**config.mk**
```make
export PLATFORM = asap7
export DESIGN_NAME = audio_direction
export DESIGN_NICKNAME = d
export VERILOG_FILES = /design/src/rtl/audio_direction.sv
export SDC_FILE = /design/constraint.sdc
export NUM_CORES = 1
export LEC_CHECK = 0
export BUFFER_PORTS_ARGS = -buffer_cell BUFx3_ASAP7_75t_R
export CAP_MARGIN = 0
export CORE_ASPECT_RATIO = 1.25
export CORE_UTILIZATION = 35
export CORNER = TC
export DETAILED_ROUTE_END_ITERATION = 16
export SLEW_MARGIN = 30
export SYNTH_ARGS = -nofsm -noshare
export SYNTH_HDL_FRONTEND = slang
export SYNTH_SLANG_ARGS = --single-unit
```
**constraint.sdc**
```tcl
# times in ps, capacitances in fF
create_clock -name clock -period 390 [get_ports clock]
set_input_delay 19.5 -clock clock [delete_from_list [all_inputs] [get_ports clock]]
set_output_delay 19.5 -clock clock [all_outputs]
set_load 0.5 [all_outputs]
```
**src/rtl/audio_direction.sv**
```systemverilog
// -----------------------------------------------------------------------------
// audio_direction
//
// Compares the summed absolute amplitude of a left and a right microphone
// over a fixed window of samples and reports which side is louder together
// with a scaled, saturated correction magnitude. A steering loop uses
// audio_dir/audio_val to trim a pulse width toward the louder source.
//
// Processing per window:
//   ACCUM   : add |left_in| / |right_in| on every ready strobe
//   COMPARE : register |sum_l - sum_r|, direction and combined energy
//   SCALE   : shift/saturate the difference, qualify against deadband/silence
//   EMIT    : publish the result with a one-cycle audio_done strobe
//
// Ports:
//   clock       system clock, rising-edge active
//   reset       asynchronous active-low reset
//   enable      1 = measure, 0 = idle and discard the current window
//   ready       one-cycle strobe: left_in/right_in hold a new sample pair
//   left_in     signed 8-bit left sample
//   right_in    signed 8-bit right sample
//   audio_dir   1 = left louder, 0 = right louder (registered)
//   audio_val   correction magnitude (registered)
//   audio_done  one-cycle strobe, audio_dir/audio_val valid in the same cycle
// -----------------------------------------------------------------------------
module audio_direction #(
    parameter int WINDOW   = 1024,
    parameter int SHIFT    = 6,
    parameter int DEADBAND = 1024,
    parameter int SILENCE  = 4096
) (
    input  logic       clock,
    input  logic       reset,
    input  logic       enable,
    input  logic       ready,
    input  logic [7:0] left_in,
    input  logic [7:0] right_in,
    output logic       audio_dir,
    output logic [7:0] audio_val,
    output logic       audio_done
);

    localparam int                CNT_W      = (WINDOW > 1) ? $clog2(WINDOW) : 1;
    localparam logic [CNT_W-1:0]  LAST_CNT   = CNT_W'(WINDOW - 1);
    localparam logic [31:0]       DEADBAND_U = 32'(DEADBAND);
    localparam logic [31:0]       SILENCE_U  = 32'(SILENCE);

    typedef enum logic [2:0] {
        IDLE,
        ACCUM,
        COMPARE,
        SCALE,
        EMIT
    } state_t;

    state_t state;
    state_t state_next;

    logic [17:0]      sum_l;
    logic [17:0]      sum_r;
    logic [CNT_W-1:0] sample_cnt;

    logic [17:0]      diff;
    logic             dir_next;
    logic [18:0]      total;

    logic [7:0]       val_next;
    logic             qual;

    logic [17:0]      diff_shifted;
    logic             take_sample;
    logic             last_sample;

    // Magnitude of a two's-complement byte as an unsigned byte; -128 maps to
    // 128 because the result is read as unsigned, so nothing wraps.
    function automatic logic [7:0] mag8(input logic [7:0] s);
        return s[7] ? (~s + 8'd1) : s;
    endfunction

    assign take_sample  = (state == ACCUM) && enable && ready;
    assign last_sample  = take_sample && (sample_cnt == LAST_CNT);
    assign diff_shifted = diff >> SHIFT;

    // -------------------------------------------------------------------------
    // State register
    // -------------------------------------------------------------------------
    // NOTE: every clocked process uses non-blocking assignments so all
    // registers update together from the values present before the edge.
    always_ff @(posedge clock or negedge reset) begin
        if (!reset) begin
            state <= IDLE;
        end else begin
            state <= state_next;
        end
    end

    // -------------------------------------------------------------------------
    // Next-state logic
    // -------------------------------------------------------------------------
    // NOTE: state_next is defaulted before the case so every path assigns it
    // and no latch is inferred.
    always_comb begin
        state_next = state;
        case (state)
            IDLE:    if (enable)      state_next = ACCUM;
            ACCUM:   if (last_sample) state_next = COMPARE;
            COMPARE:                  state_next = SCALE;
            SCALE:                    state_next = EMIT;
            EMIT:                     state_next = ACCUM;
            default:                  state_next = IDLE;
        endcase
        // Dropping enable abandons whatever is in flight, including an EMIT.
        if (!enable) begin
            state_next = IDLE;
        end
    end

    // -------------------------------------------------------------------------
    // Window accumulators
    // -------------------------------------------------------------------------
    always_ff @(posedge clock or negedge reset) begin
        if (!reset) begin
            sum_l      <= '0;
            sum_r      <= '0;
            sample_cnt <= '0;
        end else if (take_sample) begin
            sum_l      <= sum_l + 18'(mag8(left_in));
            sum_r      <= sum_r + 18'(mag8(right_in));
            sample_cnt <= sample_cnt + CNT_W'(1);
        end else if (state == IDLE || state == EMIT || !enable) begin
            sum_l      <= '0;
            sum_r      <= '0;
            sample_cnt <= '0;
        end
    end

    // -------------------------------------------------------------------------
    // COMPARE and SCALE pipeline registers
    // -------------------------------------------------------------------------
    always_ff @(posedge clock or negedge reset) begin
        if (!reset) begin
            diff     <= '0;
            dir_next <= 1'b0;
            total    <= '0;
            val_next <= '0;
            qual     <= 1'b0;
        end else begin
            if (state == COMPARE) begin
                // Equal sums fall into the else branch: diff 0, direction right.
                if (sum_l > sum_r) begin
                    diff     <= sum_l - sum_r;
                    dir_next <= 1'b1;
                end else begin
                    diff     <= sum_r - sum_l;
                    dir_next <= 1'b0;
                end
                total <= {1'b0, sum_l} + {1'b0, sum_r};
            end
            if (state == SCALE) begin
                val_next <= (diff_shifted > 18'd255) ? 8'hFF : diff_shifted[7:0];
                qual     <= (32'(diff) >= DEADBAND_U) && (32'(total) >= SILENCE_U);
            end
        end
    end

    // -------------------------------------------------------------------------
    // Outputs: only a qualified, still-enabled EMIT changes them, so the last
    // published result survives IDLE and suppressed windows.
    // -------------------------------------------------------------------------
    always_ff @(posedge clock or negedge reset) begin
        if (!reset) begin
            audio_dir  <= 1'b0;
            audio_val  <= '0;
            audio_done <= 1'b0;
        end else if (state == EMIT && enable && qual) begin
            audio_dir  <= dir_next;
            audio_val  <= val_next;
            audio_done <= 1'b1;
        end else begin
            audio_done <= 1'b0;
        end
    end

endmodule

```
==> results of run 1 <==
## worst max path at each step
stage                    from   endpoint  slack [ps]  cells past startpoint
finish               sum_l[3]   diff[16]         -23                     11
global route         sum_l[3]  total[18]         -32                     10
CTS                  sum_l[3]   diff[16]         -20                     11
detailed placement   sum_r[1]  total[18]         -23                     10
global placement     sum_r[1]  total[18]         -21                     10
floorplan           sum_r[11]  total[18]         -25                     11
## metrics by stage
step	setup slack (ps)	area, µm²	std cells
2_1_floorplan	-24.5	116	942
5_1_grt	-31.7	136	1251
3_3_place_gp	-20.8	131	1205
3_5_place_dp	-22.9	131	1205
4_1_cts	-20.5	135	1244
6_report	-23.2	136	1251
## registers in the layout (all words and copies together) (netlist names), 3 cells and up
register,count
val_next,8
sum_l,18
state,3
audio_val,8
diff,12
total,7
sample_cnt,10
sum_r,18
## critical path: cells and delay by family (launching register included)
family,cells,cell delay [ps]
compound gates,7,190
xor+xnor,2,85
buf+inv,1,25
flops,1,77
simple gates,1,10
## cell usage in the layout (no fill, tap or decap), drive strengths merged, types with 4 or more instances in the layout
cell / synthesis / routed
OR3: 35 / 35
XOR2: 19 / 19
AND4: 6 / 6
NAND2: 56 / 56
AO22: 8 / 8
AO32: 6 / 6
BUF: 54 / 209
NOR2: 22 / 22
OR5: 5 / 5
OR4: 15 / 15
INV: 75 / 81
AND2: 49 / 49
XNOR2: 46 / 46
OA31: 5 / 6
TIEHI: 1 / 88
OA22: 4 / 4
AND5: 4 / 4
AO31: 7 / 7
OAI21: 39 / 39
AOI22: 8 / 8
AOI21: 14 / 14
AO221: 7 / 7
OA21: 54 / 54
MAJ: 40 / 40
OA211: 22 / 22
DFFASRHQN: 88 / 88
OR2: 33 / 33
AND3: 39 / 39
AO21: 77 / 77
## final cells by class
| cell class | count | area, µm² | share of cell area |
|---|---|---|---|
| well taps | 146 | 4.26 | 0.0313 |
| tie cells | 88 | 3.85 | 0.0283 |
| flip-flops and latches | 88 | 33.4 | 0.246 |
| inverters | 75 | 3.41 | 0.0251 |
| multi-input cells | 638 | 71.4 | 0.526 |
| repair buffers | 200 | 17.7 | 0.131 |
| clock buffers | 9 | 0.919 | 0.00676 |
| clock inverters | 7 | 0.889 | 0.00655 |
## timing repair
item / CTS / global route
gates cloned: 1 / 0
setup endpoints to repair: 25 / 29
setup buffers: 14 / 7
hold buffers: 8 / 0
resized for setup: 10 / 5
hold endpoints to repair: 34 / 0
pin swaps: 39 / 39
## power groups by stage
stage / sequential (µW) / combinational, µW / clock [µW]
after floorplan: 177 / 502 / 0
after global placement: 178 / 617 / 0
after detailed placement: 178 / 620 / 0
after CTS: 172 / 653 / 162
after global routing: 173 / 693 / 171
final: 172 / 665 / 160
## layer usage
metal  wire length [µm]  vias to the layer above
M1                    -                     3367
M2                  958                     4930
M3                 1380                      288
M4                  124                       19
M5                   25                        0
M6                    0                        0
M7                    0                        -
## logic make-up after synthesis
family | after synthesis
flip-flops | 88
XOR/XNOR | 65
buffers and inverters | 129
other | 1
AND/OR/NAND/NOR | 266
adder cells (fa/ha/maj) | 42
AO/OA/AOI/OAI | 264
==> metrics.cfg, run 1 <==
[outcome]
status=finished with violations
violations=setup timing

[clock_tree]
cts_buffers=9
cts_tree=built
cts_sinks=88
cts_buffer_depth=2
path_clk_slew_ps=34
cts_max_level=3
cts-root-buf=BUFx4
clk_latency_ps=70

[setup_path]
crit_path_top_delay_cell=DFFASRHQNx1
start_kind=flop
cp-end-kind=flop
crit_chain=XNOR2x2 -> OA21x2 -> AO32x1 -> AOI21x1 -> AOI21x1 -> OA31x2 -> BUFx3 -> NAND2x1 -> AO32x1 -> XNOR2x2 -> AOI21x1
regToRegEndpoint=diff[16]
ff2ff_path_depth=11
r2r-start=sum_l[3]
cp_max_fo=6
max_stage_delay_ps=77
cp.arrival_ps=462
r2r_setup_slack_ps=-23
cp_common_cell=AOI21x1
required_ps=438
crit_type=flop to flop

[route]
route.detailed.drc=0
via_per_inst=6.88
ant_nets=0
routed_wirelength_mm=2.49
num_vias=8604
wl_per_cell_um=1.99
dr.first_iter.drc_count=231
drtPass1Iterations=4

[cells_and_area]
syn_to_final_growth_pct=20.9
nNetsFinal=1122
fill_cells=1654
drive_gt1_frac=0.454
finalCoreUtilization=0.431
n_antenna_cell=0

[worst_hold_path]
hold_path.startpoint=right_in[0]
min_path_type=input pin to flop
min_to=sum_r[0]
min_path_cells=4

[synth]
postSynthAreaPerCell_um2=0.131
synth-main-ff-cell=DFFASRHQNx1
synth_most_common_cell=DFFASRHQNx1
async_flop_share=1.00
ys_top_cells_by_count=DFFASRHQNx1 (88), AO21x1 (76), INVx1 (75)
postSynthCellCount=855
synth_compound_area_frac=0.274
synth_simple_gate_area_frac=0.213
ys_seq_area_frac=0.297
synth_top_area_frac=0.297
ys_warn_count=1
synth_area_um2=112
yosysUniqueCellTypes=43
ys_ff_latch=88
synth-adder-area-share=0.0504
yosys.area_share.xor_xnor=0.0945
synth_comb_area_leader=compound AO/OA/AOI/OAI gates
synth_top_area_cell=DFFASRHQNx1
synthTopCellsByArea=DFFASRHQNx1 (30%), AO21x1 (5.9%), OA21x2 (4.9%)

[placement]
dp_hpwl_mm=1.98
place_congestion=0.552
numPortBuffers=29

[sta]
max-slew-margin-rel=0.471
fin_crit_ps=413
rsz0062_at_grt=yes
setup_violations=16
hold_viol=0
worst_slew_pin_slew_ps=169
period_share=1.06
drv_slew=0
setup_tns_ps=-190
setup_slack_ps=-23.2
fmax_mhz=2420
finalClockSkew_ps=7.01
fin_hold_ws_ps=4.22

[global_route]
grt_max_degree=33
grt_pass1_vias=7851
gr-max-usage-layer=M3
grt_usage=0.0775
m2_usage=0.170
use_m3=0.177
grt_pass1_wl_mm=3.97
grt_use_m4=0.0136
globalRouteOverflowTotal=0

[power]
comb_power_share=0.667
peakVddDrop_uv=4280
swShare=0.404
clockPowerShare=0.160
power_density_mw_per_mm2=7340
leakagePower_uw=0.129
power.internal_uw=594
seqPwrFrac=0.173
totalPowerFinal_uw=997
p_sw_uw=403

[floorplanning]
boundaryPins=30
chipWidth_um=18.0
die_area_um2=397
fp.dieH_um=22.0
rows=73
start_util=0.357
core_area_um2=315

[flow_run]
cap_violations=0

Power figures use the tool's default switching activity.
==> run 2, diff against run 1 <==
- CELL_PAD_IN_SITES_DETAIL_PLACEMENT: not set -> 1
- CELL_PAD_IN_SITES_GLOBAL_PLACEMENT: not set -> 1
- PLACE_DENSITY_LB_ADDON: not set -> 0.1
- SLEW_MARGIN: 30 -> 20
==> run 2 against run 1 <==
  * The run still ends with setup timing unresolved
  * Final cell count is 1.0% higher
  * Worst setup slack better by 2.9 ps
  * Register-to-register slack better by 3 ps
  * Combinational power is 2% higher
  * Maximum frequency is 0.70% higher
  * Largest cell class unchanged
  * Largest power group unchanged
==> metrics.cfg, run 2 (synthesis gave the netlist of run 1 again) <==
[outcome]
status=finished with violations  ; unchanged
violations=setup timing  ; unchanged

[global_route]
grt_pass1_wl_mm=4.40  ; was 3.97 mm
grt_max_degree=43  ; was 33
grt_usage=0.0883  ; was 0.0775
globalRouteOverflowTotal=0  ; unchanged
grt_pass1_vias=8227  ; was 7851

[floorplanning]
chipWidth_um=18.0  ; unchanged
core_area_um2=315  ; unchanged
die_area_um2=397  ; unchanged
rows=73  ; unchanged
fp.dieH_um=22.0  ; unchanged
start_util=0.357  ; unchanged
boundaryPins=30  ; unchanged

[power]
power_density_mw_per_mm2=7440  ; was 7340 mW/mm²
comb_power_share=0.665  ; was 0.667
totalPowerFinal_uw=1020  ; was 997 µW
peakVddDrop_uv=3080  ; was 4280 µV
power.internal_uw=609  ; was 594 µW
seqPwrFrac=0.168  ; was 0.173
leakagePower_uw=0.132  ; was 0.129 µW
clockPowerShare=0.168  ; was 0.160
swShare=0.404  ; about the same
p_sw_uw=414  ; was 403 µW

[cells_and_area]
top_regs=sum_l: 18 flops, sum_r: 18 flops, diff: 12 flops  ; unchanged
final_common_cell=BUFx3  ; unchanged
nNetsFinal=1135  ; was 1122
layout_common_cells=BUFx3 (191), DFFASRHQNx1 (88), TIEHIx1 (88)  ; was BUFx3 (186), DFFASRHQNx1 (88), TIEHIx1 (88)
n_antenna_cell=0  ; unchanged
fill_cells=2119  ; was 1654
fin_cells=1264  ; was 1251
finish.instance_area_um2=137  ; was 136 µm²
seq_area_um2=33.4  ; unchanged
drive_gt1_frac=0.458  ; was 0.454
multi_input_area_um2=71.4  ; about the same
syn_to_final_growth_pct=22.4  ; was 20.9%

[clock_tree]
path_clk_slew_ps=32  ; was 34 ps
cts_buffer_depth=2  ; unchanged
cts_max_level=3  ; unchanged
cts_tree=built  ; unchanged
cts_sinks=88  ; unchanged
clk_latency_ps=71  ; was 70 ps
cts-root-buf=BUFx4  ; unchanged
cts_buffers=9  ; unchanged

[sta]
setup_violations=17  ; was 16
hold_viol=0  ; unchanged
setup_tns_ps=-229  ; was -190 ps
rsz0062_at_grt=yes  ; unchanged
fin_crit_ps=410  ; was 413 ps
fin_hold_ws_ps=4.71  ; was 4.22 ps
period_share=1.05  ; was 1.06
max-slew-margin-rel=0.499  ; was 0.471
worst_slew_pin_slew_ps=160  ; was 169 ps
drv_slew=0  ; unchanged
finalClockSkew_ps=5.69  ; was 7.01 ps
fmax_mhz=2440  ; was 2420 MHz
setup_slack_ps=-20.4  ; was -23.2 ps

[route]
dr.first_iter.drc_count=162  ; was 231
wl_per_cell_um=2.24  ; was 1.99 µm
via_per_inst=6.85  ; was 6.88
ant_nets=0  ; unchanged
route.detailed.drc=0  ; unchanged
drtPass1Iterations=5  ; was 4
num_vias=8661  ; was 8604
routed_wirelength_mm=2.83  ; was 2.49 mm

[worst_hold_path]
min_path_type=input pin to flop  ; unchanged
min_path_cells=4  ; unchanged

[placement]
dp_hpwl_mm=2.27  ; was 1.98 mm
numPortBuffers=29  ; unchanged
dpl_cell_area_um2=132  ; was 131 µm²
place_congestion=0.591  ; was 0.552
dp.cells=1213  ; was 1205

[setup_path]
required_ps=457  ; was 438 ps
crit_type=flop to flop  ; unchanged
cp_max_fo=8  ; was 6
start_kind=flop  ; unchanged
cp-end-kind=flop  ; unchanged
ff2ff_path_depth=11  ; unchanged
cp.arrival_ps=477  ; was 462 ps

[flow_run]
cap_violations=0  ; unchanged

[run 2: changes by cell type in the layout (fill, tap and decap cells not counted), sizes merged]
| cell | change |
|---|---|
| BUF | +14 |
| AO31 | +1 |
| INV | -1 |
| OA31 | -1 |
[run 2: what timing repair did]
item / in CTS / in global routing
endpoints found under the hold margin: 47 / 0
setup endpoints to repair: 23 / 29
cloned: 1 / 0
pin swaps: 35 / 43
hold buffers: 10 / 0
gates resized for setup: 9 / 10
setup buffers: 17 / 7
[run 2: path summary, 6_finish.rpt]
| check | slack (ps) | startpoint | to |
|---|---|---|---|
| min reg2reg | 56 | qual | qual |
| max in group asynchronous | 331 | reset | diff[7] |
| max | -20 | sum_r[3] | diff[10] |
| min | 5 | enable | state[1] |
| max reg2reg | -20 | sum_r[3] | diff[10] |
| min in group asynchronous | 8 | reset | sum_l[11] |
[run 2: final cells by class]
cell class                      instances  share of cell area
Multi-Input combinational cell        638               0.520
Tie cell                               88              0.0280
Tap cell                              146              0.0310
Timing Repair Buffer                  213               0.140
Clock buffer                           10             0.00817
Inverter                               75              0.0250
Clock inverter                          6             0.00594
Sequential cell                        88               0.243
[run 2: critical path, stage by stage, from the launching register on]
cell and delay [ps]:
DFFASRHQNx1 76, XNOR2x2 42, OA21x2 29, AO32x1 42, AOI21x1 24, AOI21x1 21
OA31x2 44, BUFx3 26, AND3x1 24, AO21x1 18, XNOR2x2 36, OA21x2 23
[run 2: routing by layer]
layer,wire length [µm],vias up,global-route usage
M1,-,3389,-
M3,1630,193,0.210
M5,46,0,0.0172
M6,0,0,0
M7,0,-,0
M4,86,35,0.0141
M2,1070,5044,0.180
[run 2: power by group through the flow]
stage | Sequential (µW) | Combinational, µW | Clock, µW
finish | 171 | 680 | 172
global route | 172 | 710 | 184
CTS | 172 | 668 | 176
detailed placement | 177 | 626 | 0
global placement | 177 | 623 | 0
floorplan | 177 | 502 | 0
[run 2: through the flow]
step	util	setup WS [ps]
final	0.436	-20.4
after global placement	0.418	-17.7
after detailed placement	0.418	-22.5
after floorplan	-	-24.5
after CTS	0.434	-18.6
after global routing	0.436	-31.3
==> run 3, diff against run 2 <==
- CAP_MARGIN: 0 -> 20
- REMOVE_ABC_BUFFERS: not set -> 1
- clock period: 390 -> 470 ps (I/O delays scaled with it)
==> run 3 against run 2 <==
  * The flow now finishes without violations
  * Non-clock buffer count is 138 lower
  * Sequential share of layout area is 2.7 points higher
  * Clock power is 22% lower
  * Power is 26% lower
  * Routed wire length is 1.8% lower
  * Final area is 9.9% lower
  * Utilization is 4.3 points lower
  * Flip-flop and latch count stayed put
  * Critical path depth is 1 lower
  * Clock-buffer cell count is 2 higher
  * Register-to-register slack better by 47 ps
  * Via count is 6.8% lower
  * Critical path type unchanged
  * Largest cell class unchanged
==> metrics.cfg, run 3 (synthesis gave the netlist of run 1 again) <==
[outcome]
status=finished, final reports clean  ; was finished with violations

[clock_tree]
cts_max_level=3  ; unchanged
cts_buffer_depth=2  ; unchanged
cts-root-buf=BUFx4  ; unchanged
cts_buffers=9  ; unchanged
cts_sinks=88  ; unchanged
cts_tree=built  ; unchanged
clk_latency_ps=69  ; was 71 ps
postCtsSetupBuffers=0  ; was 17
path_clk_slew_ps=28  ; was 32 ps

[placement]
dp_hpwl_mm=2.22  ; was 2.27 mm
numPortBuffers=29  ; unchanged
place_congestion=0.580  ; was 0.591
pre_cts_ws_ps=32.3  ; was -22.5 ps
dpl_cell_area_um2=122  ; was 132 µm²

[sta]
fmax_mhz=2250  ; was 2440 MHz
setup_tns_ps=0  ; was -229 ps
finalClockSkew_ps=4.67  ; was 5.69 ps
rsz0062_at_grt=no  ; was yes
drv_slew=0  ; unchanged
setup_violations=0  ; was 17
fin_crit_ps=444  ; was 410 ps
max-slew-margin-rel=0.266  ; was 0.499
hold_viol=0  ; unchanged
worst_slew_pin_slew_ps=235  ; was 160 ps
setup_slack_ps=26.2  ; was -20.4 ps
period_share=0.944  ; was 1.05
fin_hold_ws_ps=1.87  ; was 4.71 ps

[floorplanning]
core_area_um2=315  ; unchanged
start_util=0.357  ; unchanged
die_area_um2=397  ; unchanged
boundaryPins=30  ; unchanged
chipWidth_um=18.0  ; unchanged
fp.dieH_um=22.0  ; unchanged
rows=73  ; unchanged

[route]
dr.first_iter.drc_count=135  ; was 162
wl_per_cell_um=2.47  ; was 2.24 µm
routed_wirelength_mm=2.78  ; was 2.83 mm
route.m3.wl_mm=1.61  ; was 1.63 mm
wl_m2_mm=1.04  ; was 1.07 mm
via_per_inst=7.18  ; was 6.85
route.detailed.drc=0  ; unchanged
num_vias=8076  ; was 8661
wl_m4_um=80  ; was 86 µm
drtPass1Iterations=4  ; was 5
ant_nets=0  ; unchanged

[cells_and_area]
layout_common_cells=DFFASRHQNx1 (88), TIEHIx1 (88), AO21x1 (76)  ; was BUFx3 (191), DFFASRHQNx1 (88), TIEHIx1 (88)
n_antenna_cell=0  ; unchanged
finish.instance_area_um2=124  ; was 137 µm²
drive_gt1_frac=0.371  ; was 0.458
syn_to_final_growth_pct=10.2  ; was 22.4%
top_regs=sum_l: 18 flops, sum_r: 18 flops, diff: 12 flops  ; unchanged
nNetsFinal=996  ; was 1135

[setup_path]
start_kind=flop  ; unchanged
required_ps=521  ; was 457 ps
crit_type=flop to flop  ; unchanged
cp-end-kind=flop  ; unchanged
cp_max_fo=15  ; was 8
r2r_setup_slack_ps=26  ; was -20 ps
cp.arrival_ps=495  ; was 477 ps
r2r-start=sum_r[2]  ; was sum_r[3]
ff2ff_path_depth=10  ; was 11
regToRegEndpoint=diff[13]  ; was diff[10]

[power]
power_density_mw_per_mm2=6070  ; was 7440 mW/mm²
leakagePower_uw=0.106  ; was 0.132 µW
peakVddDrop_uv=2400  ; was 3080 µV

[global_route]
grt_pass1_vias=7622  ; was 8227
globalRouteOverflowTotal=0  ; unchanged
grt_usage=0.0854  ; was 0.0883
use_m3=0.203  ; was 0.210
grt_pass1_wl_mm=4.23  ; was 4.40 mm
grt_max_degree=49  ; was 43
gr-max-usage-layer=M3  ; unchanged
grt_use_m4=0.0151  ; was 0.0141
m2_usage=0.172  ; was 0.180

[flow_run]
cap_violations=0  ; unchanged

[worst_hold_path]
min_path_type=input pin to asynchronous set/reset pin  ; was input pin to flop

==> run 3: how the worst max path moves through the flow <==
stage	from	endpoint	slack [ps]
final	sum_r[2]	diff[13]	26
after global routing	sum_r[2]	sum_r[15]	10
after CTS	sum_r[2]	sum_r[15]	26
after detailed placement	sum_r[2]	sum_r[15]	32
after global placement	sum_r[2]	sum_r[15]	35
after floorplan	sum_l[6]	total[18]	25
==> run 3: through the flow <==
stage | util | power, µW | instances
6_report | 0.393 | 752 | 1125
5_1_grt | 0.393 | 783 | 1125
4_1_cts | 0.393 | 756 | 1125
3_5_place_dp | 0.386 | 621 | 1100
3_3_place_gp | 0.386 | 620 | 1100
2_1_floorplan | - | 544 | 888
==> run 3: layout make-up <==
class | count | area (µm²)
fill | 1997 | 191
multi-input combinational | 637 | 71.0
sequential | 88 | 33.4
timing repair buffer | 75 | 6.49
tap | 146 | 4.26
tie | 88 | 3.85
inverter | 75 | 3.28
clock buffer | 12 | 1.27
clock inverter | 4 | 0.335
==> run 3: layer usage <==
layer  vias to the layer above  part of all wire
M2                        4753              0.37
M7                           -                 0
M5                           0             0.019
M6                           0                 0
M3                         172              0.58
M1                        3113                 -
M4                          38             0.029
==> run 3: repair_timing <==
| item | 4_1_cts | 5_1_grt |
|---|---|---|
| endpoints found under the hold margin | 46 | 0 |
| gates resized for setup | 0 | 0 |
| hold buffers | 9 | 0 |
==> run 3: report_power, final <==
group,leakage (µW),internal [µW],switching (µW)
registers,0.0125,135,11.1
clock network,0.00190,51.7,81.9
logic,0.0911,246,227
==> run 3: critical path, cell delays in order (launching register included) <==
cell and delay (ps):
DFFASRHQNx1 94, AND2x2 42, OA21x2 30, AO32x1 41
AOI21x1 23, AOI21x1 19, OA31x2 50, AND2x2 34
OR4x1 37, XOR2x2 34, AO21x1 18
